[src/rtl/adc_stream_pkg.sv]
// Shared definitions for the ADC frame streamer.
// Contents: word width, the stall/drop mode encoding and the sequencer
// FSM state encoding.
package adc_stream_pkg;

    localparam int WORD_W = 32;

    // Backpressure policy applied to the word currently on the push bus.
    typedef enum logic {
        MODE_DROP  = 1'b0,   // advance every cycle, count beats not accepted
        MODE_STALL = 1'b1    // hold the word until push_ready
    } stall_mode_e;

    typedef enum logic {
        ST_IDLE   = 1'b0,
        ST_ACTIVE = 1'b1
    } state_e;

endpackage

[src/rtl/adc_frame_stream_seq_if.sv]
// Word push bus from the frame sequencer to its consumer.
// Signals: push_valid, push_data (one 32-bit word), push_last (final word
// of a frame), push_ready (consumer acceptance).
// Handshake: a beat transfers on a rising edge where push_valid and
// push_ready are both high. In hold mode the source keeps push_valid,
// push_data and push_last stable until the transfer; in drop mode the source
// advances every cycle and a beat seen with push_ready low is lost.
interface adc_frame_stream_seq_if;
    import adc_stream_pkg::*;

    logic              push_valid;
    logic [WORD_W-1:0] push_data;
    logic              push_last;
    logic              push_ready;

    modport master (output push_valid, push_data, push_last, input push_ready);
    modport slave  (input push_valid, push_data, push_last, output push_ready);
endinterface

[src/rtl/adc_frame_queue.sv]
// Synchronous FIFO holding whole frames waiting behind the active one.
// Ports: clk/rst (sync, active-high), push + push_data, pop, head_data
// (combinational view of the oldest entry), level, full, empty.
// Push and pop may coincide, including when full: the head is read before
// the edge and the freed slot is written at that same edge.
module adc_frame_queue #(
    parameter int DEPTH = 4,
    parameter int W     = 288
) (
    input  logic                     clk,
    input  logic                     rst,
    input  logic                     push,
    input  logic [W-1:0]             push_data,
    input  logic                     pop,
    output logic [W-1:0]             head_data,
    output logic [$clog2(DEPTH):0]   level,
    output logic                     full,
    output logic                     empty
);
    localparam int PW = (DEPTH > 1) ? $clog2(DEPTH) : 1;
    localparam int LW = $clog2(DEPTH) + 1;

    logic [W-1:0]  mem_q [DEPTH];
    logic [PW-1:0] wr_ptr_q, wr_ptr_d;
    logic [PW-1:0] rd_ptr_q, rd_ptr_d;
    logic [LW-1:0] level_q, level_d;

    function automatic logic [PW-1:0] ptr_inc(input logic [PW-1:0] p);
        return (p == PW'(DEPTH - 1)) ? '0 : p + 1'b1;
    endfunction

    always_comb begin
        wr_ptr_d = wr_ptr_q;
        rd_ptr_d = rd_ptr_q;
        level_d  = level_q;
        if (push) wr_ptr_d = ptr_inc(wr_ptr_q);
        if (pop)  rd_ptr_d = ptr_inc(rd_ptr_q);
        case ({push, pop})
            2'b10:   level_d = level_q + 1'b1;
            2'b01:   level_d = level_q - 1'b1;
            default: level_d = level_q;
        endcase
    end

    always_ff @(posedge clk) begin
        if (rst) begin
            wr_ptr_q <= '0;
            rd_ptr_q <= '0;
            level_q  <= '0;
        end else begin
            wr_ptr_q <= wr_ptr_d;
            rd_ptr_q <= rd_ptr_d;
            level_q  <= level_d;
        end
    end

    // Storage needs no reset: level gates every read.
    always_ff @(posedge clk) begin
        if (push) mem_q[wr_ptr_q] <= push_data;
    end

    assign head_data = mem_q[rd_ptr_q];
    assign level     = level_q;
    assign full      = (level_q == LW'(DEPTH));
    assign empty     = (level_q == '0);

endmodule

[src/rtl/adc_frame_stream_seq.sv]
// ADC frame streamer: captures whole frames on a one-cycle strobe, keeps
// the first WORDS_OUT words, and pushes them out one word per beat.
// Ports: clk/rst (sync, active-high); frame_valid + frame_words_packed
// (word k at [32k+31:32k]); stall_mode (0 drop, 1 hold); clear_counters;
// push_if (word push bus, master side); busy, q_level (frames waiting behind
// the active one), frame_dropped pulse, saturating frames_dropped_cnt and
// words_dropped_cnt; state_dbg exposes the sequencer FSM state.
module adc_frame_stream_seq
    import adc_stream_pkg::*;
#(
    parameter int WORDS_IN  = 10,
    parameter int WORDS_OUT = 9,
    parameter int QDEPTH    = 4,
    parameter int CNT_W     = 16
) (
    input  logic                          clk,
    input  logic                          rst,
    input  logic                          frame_valid,
    input  logic [WORD_W*WORDS_IN-1:0]    frame_words_packed,
    input  logic                          stall_mode,
    input  logic                          clear_counters,
    adc_frame_stream_seq_if.master        push_if,
    output logic                          busy,
    output logic [$clog2(QDEPTH):0]       q_level,
    output logic                          frame_dropped,
    output logic [CNT_W-1:0]              frames_dropped_cnt,
    output logic [CNT_W-1:0]              words_dropped_cnt,
    output state_e                        state_dbg
);
    localparam int FW = WORD_W * WORDS_OUT;
    localparam int IW = (WORDS_OUT > 1) ? $clog2(WORDS_OUT) : 1;

    state_e        state_q, state_d;
    stall_mode_e   mode_q, mode_d;
    logic [FW-1:0] cur_q, cur_d;
    logic [IW-1:0] idx_q, idx_d;
    logic          fdrop_q, fdrop_d;
    logic [CNT_W-1:0] fcnt_q, fcnt_d, wcnt_q, wcnt_d;

    logic          q_push, q_pop, q_full, q_empty;
    logic [FW-1:0] q_head;

    logic          active, is_last, retire, last_ret, fv;
    logic [FW-1:0] frame_in;
    logic          unused_frame_bits;

    // Only the leading WORDS_OUT words are kept; the rest are ignored.
    assign frame_in          = frame_words_packed[FW-1:0];
    assign unused_frame_bits = ^frame_words_packed;

    assign active   = (state_q == ST_ACTIVE);
    assign is_last  = (idx_q == IW'(WORDS_OUT - 1));
    assign retire   = active && ((mode_q == MODE_DROP) || push_if.push_ready);
    assign last_ret = retire && is_last;
    assign fv       = frame_valid && !rst;

    adc_frame_queue #(.DEPTH(QDEPTH), .W(FW)) u_queue (
        .clk       (clk),
        .rst       (rst),
        .push      (q_push),
        .push_data (frame_in),
        .pop       (q_pop),
        .head_data (q_head),
        .level     (q_level),
        .full      (q_full),
        .empty     (q_empty)
    );

    always_comb begin
        state_d = state_q;
        mode_d  = mode_q;
        cur_d   = cur_q;
        idx_d   = idx_q;
        fdrop_d = 1'b0;
        fcnt_d  = fcnt_q;
        wcnt_d  = wcnt_q;
        q_push  = 1'b0;
        q_pop   = 1'b0;

        case (state_q)
            ST_IDLE: begin
                // Queue is always empty here; a frame goes straight to active.
                mode_d = stall_mode_e'(stall_mode);
                if (fv) begin
                    cur_d   = frame_in;
                    idx_d   = '0;
                    state_d = ST_ACTIVE;
                end
            end
            ST_ACTIVE: begin
                if (retire) begin
                    // Mode changes are picked up only when a new word starts.
                    mode_d = stall_mode_e'(stall_mode);
                    if (is_last) begin
                        idx_d = '0;
                        if (!q_empty) begin
                            q_pop = 1'b1;
                            cur_d = q_head;
                        end else if (fv) begin
                            // Empty queue: the arriving frame follows with no bubble.
                            cur_d = frame_in;
                        end else begin
                            state_d = ST_IDLE;
                        end
                    end else begin
                        idx_d = idx_q + 1'b1;
                    end
                end
                if (fv && !(last_ret && q_empty)) begin
                    // A same-cycle pop frees the slot even when full.
                    if (!q_full || last_ret) begin
                        q_push = 1'b1;
                    end else begin
                        fdrop_d = 1'b1;
                        if (fcnt_q != '1) fcnt_d = fcnt_q + 1'b1;
                    end
                end
                if ((mode_q == MODE_DROP) && !push_if.push_ready && (wcnt_q != '1))
                    wcnt_d = wcnt_q + 1'b1;
            end
            default: state_d = ST_IDLE;
        endcase

        if (clear_counters) begin
            fcnt_d = '0;
            wcnt_d = '0;
        end
    end

    always_ff @(posedge clk) begin
        if (rst) begin
            state_q <= ST_IDLE;
            mode_q  <= MODE_DROP;
            cur_q   <= '0;
            idx_q   <= '0;
            fdrop_q <= 1'b0;
            fcnt_q  <= '0;
            wcnt_q  <= '0;
        end else begin
            state_q <= state_d;
            mode_q  <= mode_d;
            cur_q   <= cur_d;
            idx_q   <= idx_d;
            fdrop_q <= fdrop_d;
            fcnt_q  <= fcnt_d;
            wcnt_q  <= wcnt_d;
        end
    end

    assign push_if.push_valid = active;
    assign push_if.push_data  = active ? cur_q[int'(idx_q)*WORD_W +: WORD_W] : '0;
    assign push_if.push_last  = active && is_last;
    assign busy               = active || (q_level != '0);
    assign frame_dropped      = fdrop_q;
    assign frames_dropped_cnt = fcnt_q;
    assign words_dropped_cnt  = wcnt_q;
    assign state_dbg          = state_q;

endmodule

[src/flat_wrapper.sv]
// flat-port wrapper written by rule: the top's interface ports become plain ports
module adc_frame_stream_seq_flat import adc_stream_pkg::*;
#(
    parameter int WORDS_IN  = 10,
    parameter int WORDS_OUT = 9,
    parameter int QDEPTH    = 4,
    parameter int CNT_W     = 16
)
  (clk, rst, frame_valid, frame_words_packed, stall_mode, clear_counters, busy, q_level, frame_dropped, frames_dropped_cnt, words_dropped_cnt, state_dbg, push_if_push_valid, push_if_push_data, push_if_push_last, push_if_push_ready);
  adc_frame_stream_seq_if push_if_i ();
  input  logic clk;
  input  logic rst;
  input  logic frame_valid;
  input  logic [WORD_W*WORDS_IN-1:0] frame_words_packed;
  input  logic stall_mode;
  input  logic clear_counters;
  output logic busy;
  output logic [$clog2(QDEPTH):0] q_level;
  output logic frame_dropped;
  output logic [CNT_W-1:0] frames_dropped_cnt;
  output logic [CNT_W-1:0] words_dropped_cnt;
  output state_e state_dbg;
  output wire logic [$bits(push_if_i.push_valid)-1:0] push_if_push_valid;
  output wire logic [$bits(push_if_i.push_data)-1:0] push_if_push_data;
  output wire logic [$bits(push_if_i.push_last)-1:0] push_if_push_last;
  input wire logic [$bits(push_if_i.push_ready)-1:0] push_if_push_ready;
  assign push_if_push_valid = push_if_i.push_valid;
  assign push_if_push_data = push_if_i.push_data;
  assign push_if_push_last = push_if_i.push_last;
  assign push_if_i.push_ready = push_if_push_ready;
  adc_frame_stream_seq #(.WORDS_IN(WORDS_IN), .WORDS_OUT(WORDS_OUT), .QDEPTH(QDEPTH), .CNT_W(CNT_W)) u_core (.clk(clk), .rst(rst), .frame_valid(frame_valid), .frame_words_packed(frame_words_packed), .stall_mode(stall_mode), .clear_counters(clear_counters), .push_if(push_if_i), .busy(busy), .q_level(q_level), .frame_dropped(frame_dropped), .frames_dropped_cnt(frames_dropped_cnt), .words_dropped_cnt(words_dropped_cnt), .state_dbg(state_dbg));
endmodule
[config.mk]
export PLATFORM = ihp-sg13g2
export DESIGN_NAME = adc_frame_stream_seq_flat
export DESIGN_NICKNAME = d
export VERILOG_FILES = /design/src/rtl/adc_stream_pkg.sv /design/src/rtl/adc_frame_stream_seq_if.sv /design/src/rtl/adc_frame_queue.sv /design/src/rtl/adc_frame_stream_seq.sv /design/src/flat_wrapper.sv
export SDC_FILE = /design/constraint.sdc
export NUM_CORES = 2
export LEC_CHECK = 0
export BUFFER_PORTS_ARGS = -buffer_cell sg13g2_buf_2
export CAP_MARGIN = 20
export CORE_ASPECT_RATIO = 1.25
export CORE_UTILIZATION = 40
export DETAILED_ROUTE_END_ITERATION = 8
export SYNTH_ARGS = -nofsm -noshare
export SYNTH_HDL_FRONTEND = slang
export SYNTH_SLANG_ARGS = --single-unit
[constraint.sdc]
create_clock -name clk -period 5.3 [get_ports clk]
set_input_delay 1.06 -clock clk [delete_from_list [all_inputs] [get_ports clk]]
set_output_delay 1.06 -clock clk [all_outputs]
set_load 0.005 [all_outputs]
==> impl_metrics.xml <==
<?xml version="1.0" encoding="UTF-8"?>
<metrics>
  <group name="run_status">
    <metric name="run_status" unit="">finished, violations left</metric>
    <metric name="violations" unit="">max-fanout violations</metric>
  </group>
  <group name="clock_tree">
    <metric name="tritoncts" unit="">built</metric>
    <metric name="cts.root.buffer_cell" unit="">sg13g2_buf_16</metric>
    <metric name="cts.repair_timing.setup_buffer_count" unit="">0</metric>
    <metric name="clock_transition_at_the_registers_of_the_reported_paths" unit="ns">0.03</metric>
    <metric name="tritoncts_num_sinks" unit="">1488</metric>
    <metric name="post_cts.resized_instances" unit="">0</metric>
    <metric name="clock_tree_buf_depth" unit="">4</metric>
    <metric name="clock_tree.htree_level_count" unit="">5</metric>
    <metric name="clk_latency" unit="ns">0.47</metric>
    <metric name="hold_buffers" unit="">0</metric>
    <metric name="cts_made_buffers" unit="">235</metric>
  </group>
  <group name="sta">
    <metric name="achievable-frequency" unit="MHz">260</metric>
    <metric name="grt_setup_unrepaired" unit="">false</metric>
    <metric name="hold_ws" unit="ns">0.303</metric>
    <metric name="setup_viol_count_final" unit="">0</metric>
    <metric name="hold_viol" unit="">0</metric>
    <metric name="finalCritPeriodShare" unit="%">72.6</metric>
    <metric name="final.min_clock_period" unit="ns">3.85</metric>
    <metric name="setup_tns" unit="ns">0</metric>
    <metric name="number_of_pins_exceeding_their_max_slew_limit_in_the_final_report" unit="">0</metric>
    <metric name="relSlewSlack" unit="%">67.9</metric>
    <metric name="max_slew.worst_pin.slew" unit="ns">0.804</metric>
    <metric name="fanout_violations" unit="">1</metric>
    <metric name="fin_skew" unit="ns">0.0600</metric>
  </group>
  <group name="power_and_ir_drop">
    <metric name="vdd_ir_drop_max" unit="mV">4.33</metric>
    <metric name="netSwitchingFraction" unit="%">16.5</metric>
    <metric name="power_frac_clock" unit="%">33.3</metric>
    <metric name="share_seq_of_total_power" unit="%">58.5</metric>
    <metric name="leakage" unit="nW">12000</metric>
    <metric name="intPower" unit="mW">25.2</metric>
    <metric name="power_density_over_the_cells" unit="nW/um2">198</metric>
    <metric name="power.switching" unit="mW">5.00</metric>
    <metric name="p_comb_share" unit="%">8.2</metric>
  </group>
  <group name="critical_path">
    <metric name="critical_path.top_delay_family" unit="">buffers and inverters</metric>
    <metric name="crit_path_max_fanout" unit="">8</metric>
    <metric name="crit_required" unit="ns">4.24</metric>
    <metric name="crit_type" unit="">reg2out</metric>
    <metric name="ff2ff_path_depth" unit="">12</metric>
    <metric name="cp-end-kind" unit="">primary output</metric>
    <metric name="crit_buf_inv" unit="">5</metric>
    <metric name="ordered_cell_list_for_the_critical_path" unit="">buf_1, buf_1, buf_1, buf_1, mux4_1, nor2_1, a21oi_1, o21ai_1, buf_2</metric>
    <metric name="worstPathArrival" unit="ns">2.79</metric>
    <metric name="critical-path-slowest-cell" unit="">sg13g2_o21ai_1</metric>
    <metric name="worst_path_most_repeated_cell" unit="">sg13g2_buf_1</metric>
    <metric name="instance_count_on_the_critical_path" unit="">9</metric>
    <metric name="cpPeakStageDelay" unit="ns">0.36</metric>
    <metric name="worstSetupStartpointType" unit="">flop</metric>
  </group>
  <group name="yosys">
    <metric name="synth-seq-area-share" unit="%">55.2</metric>
    <metric name="netlist_instances" unit="">5297</metric>
    <metric name="dominantRegCellSynth" unit="">sg13g2_dfrbpq_1</metric>
    <metric name="synth.yosys.warnings" unit="">1</metric>
    <metric name="netlist_area" unit="um2">132000</metric>
    <metric name="synth_seq_cells" unit="">1488</metric>
    <metric name="synthDistinctLibCells" unit="">36</metric>
    <metric name="syn_avg_cell_area" unit="um2">25.0</metric>
  </group>
  <group name="die">
    <metric name="starting_utilization_of_the_core_area" unit="%">40.3</metric>
    <metric name="die-height" unit="um">678</metric>
    <metric name="core_area" unit="um2">328000</metric>
    <metric name="taps" unit="">0</metric>
    <metric name="i_o_pin_count" unit="">398</metric>
    <metric name="die-area" unit="um2">372000</metric>
    <metric name="die_width" unit="um">549</metric>
    <metric name="floorplan.rows" unit="">169</metric>
  </group>
  <group name="drt">
    <metric name="wl_per_cell" unit="um">39.4</metric>
    <metric name="finalWirelength" unit="mm">286</metric>
    <metric name="dr.pass1.iters" unit="">6</metric>
    <metric name="routed-via-count" unit="">45500</metric>
    <metric name="detail_route.drc_violations" unit="">0</metric>
    <metric name="detail_route.vias_per_cell" unit="">6.27</metric>
    <metric name="wl_metal2" unit="mm">153</metric>
    <metric name="first_iter_violations" unit="">2763</metric>
    <metric name="ant_nets" unit="">0</metric>
    <metric name="wl_metal3" unit="mm">124</metric>
    <metric name="metal4WireLength" unit="mm">8.67</metric>
  </group>
  <group name="grt">
    <metric name="global_route.usage.total" unit="%">9.69</metric>
    <metric name="grt_pass1_wl" unit="mm">409</metric>
    <metric name="antenna_violations_before_repair" unit="">7</metric>
    <metric name="pin_count_of_the_biggest_net_entering_global_routing" unit="">17</metric>
    <metric name="grt_overflow" unit="">0</metric>
    <metric name="first_global_vias" unit="">48800</metric>
  </group>
  <group name="min_path">
    <metric name="min_delay_path_depth" unit="">2</metric>
    <metric name="hold_path_class" unit="">reg2reg</metric>
  </group>
  <group name="place">
    <metric name="detailedPlacementHpwl" unit="mm">227</metric>
    <metric name="numPlacedInstances" unit="">7020</metric>
    <metric name="port-buffer-count" unit="">365</metric>
    <metric name="place_congestion" unit="">0.528</metric>
  </group>
  <group name="layout">
    <metric name="drive_above_1_share" unit="%">9.03</metric>
    <metric name="fin_util" unit="%">46.5</metric>
    <metric name="fin_nets" unit="">7583</metric>
    <metric name="antenna_cells_inserted" unit="">0</metric>
    <metric name="layoutNonFillerInstCount" unit="">7261</metric>
    <metric name="synthToLayoutAreaGrowth" unit="%">15.5</metric>
    <metric name="final.fill_count" unit="">18000</metric>
  </group>
  <group name="flow_run">
    <metric name="timing.max_cap.violations" unit="">0</metric>
  </group>
</metrics>
flip-flops by register name, summed over array words and instances, names as in the netlist, named ones only:
name,count
u_core.cur_q,288
u_core.idx_q,4
u_core.frame_dropped,1
u_core.push_if.push_valid,1
u_core.u_queue.rd_ptr_q,2
u_core.frames_dropped_cnt,16
u_core.u_queue.level,3
u_core.u_queue.mem_q,1152
u_core.mode_q,1
u_core.u_queue.wr_ptr_q,2
u_core.words_dropped_cnt,16
worst paths after layout:
kind                            slack (ns)             start              endpoint
worst min register to register        0.30  u_core.cur_q[24]      u_core.cur_q[24]
worst max register to register        2.49   u_core.idx_q[0]      u_core.cur_q[21]
worst max-delay path                  1.45   u_core.idx_q[1]  push_if_push_data[5]
worst min-delay path                  0.30  u_core.cur_q[24]      u_core.cur_q[24]
synth_stat cells, types with 40 or more instances:
cell type | count | share of area, %
sg13g2_buf_2 | 106 | 0.73
sg13g2_mux4_1 | 352 | 10
sg13g2_inv_1 | 300 | 1.2
sg13g2_buf_1 | 487 | 2.7
sg13g2_nor2_1 | 74 | 0.41
sg13g2_a221oi_1 | 290 | 3.2
sg13g2_nand3b_1 | 288 | 2.8
sg13g2_mux2_1 | 1156 | 16
sg13g2_nand2_1 | 40 | 0.22
sg13g2_buf_8 | 117 | 2.1
sg13g2_a21oi_1 | 54 | 0.37
sg13g2_dfrbpq_1 | 1488 | 55
sg13g2_o21ai_1 | 332 | 2.3
cell families (layout without fill, tap and decap cells):
| family | count (synthesis) | in the layout | share of synthesized area, % |
|---|---|---|---|
| compound gates | 682 | 682 | 5.89 |
| xor+xnor | 11 | 11 | 0.121 |
| buf+inv | 1081 | 1558 | 8.40 |
| flops | 1488 | 1488 | 55.2 |
| mux | 1509 | 1509 | 26.0 |
| other cells | 1 | 1488 | 0.00549 |
| simple gates | 525 | 525 | 4.40 |
power groups by stage:
stage	Sequential [mW]	Combinational [mW]	Clock, mW
6_report	17.7	2.48	10.1
3_5_place_dp	17.8	2.45	0
5_1_grt	17.8	2.69	10.6
4_1_cts	17.7	2.47	10.1
2_1_floorplan	17.6	1.97	0
3_3_place_gp	17.8	2.40	0
per-layer routing:
| layer | global-route usage, % | share of wire (%) |
|---|---|---|
| Metal2 | 23.9 | 53 |
| Metal3 | 15.2 | 43 |
| Metal4 | 0.325 | 3.0 |
| Metal5 | 0 | 0.022 |
cell type report:
type / instances / area (um2) / share of cell area (%)
Sequential cell: 1488 / 72900 / 47.7
Inverter: 302 / 1650 / 1.08
Clock buffer: 241 / 10900 / 7.16
Tie cell: 1488 / 10800 / 7.07
Multi-Input combinational cell: 2727 / 48200 / 31.5
Timing Repair Buffer: 1015 / 8240 / 5.39
cell usage in the layout, fill, tap and decap left out, types with 10 or more instances in the layout:
master / synthesis / routed
sg13g2_dfrbpq_1: 1488 / 1488
sg13g2_buf_2: 106 / 389
sg13g2_a221oi_1: 290 / 290
sg13g2_tiehi: 1 / 1488
sg13g2_nand3b_1: 288 / 288
sg13g2_mux2_1: 1156 / 1156
sg13g2_and3_1: 10 / 10
sg13g2_a21oi_1: 54 / 54
sg13g2_nor3_1: 14 / 14
sg13g2_nand4_1: 20 / 20
sg13g2_and2_1: 15 / 15
sg13g2_o21ai_1: 332 / 332
sg13g2_nand3_1: 21 / 21
sg13g2_nand2_1: 40 / 40
sg13g2_nor2_1: 74 / 74
sg13g2_buf_16: 39 / 241
sg13g2_inv_1: 300 / 300
sg13g2_and4_1: 12 / 12
sg13g2_buf_1: 487 / 611
sg13g2_mux4_1: 352 / 352
metrics by stage:
stage | total power, mW | instance area, um2 | worst slack (ns)
after floorplan | 19.6 | 143000 | 2.86
after global placement | 20.2 | 142000 | 1.76
after detailed placement | 20.3 | 142000 | 1.74
after CTS | 30.3 | 153000 | 1.48
after global routing | 31.1 | 153000 | 1.12
final | 30.3 | 153000 | 1.45
worst register-to-register path, delay by kind of cell, from the launching register on:
kind | cells | stage delay [ns]
buf+inv | 8 | 1.56
simple gates | 3 | 0.74
flops | 1 | 0.29
compound gates | 1 | 0.11
No activity file was read; power rests on OpenSTA's default activity.
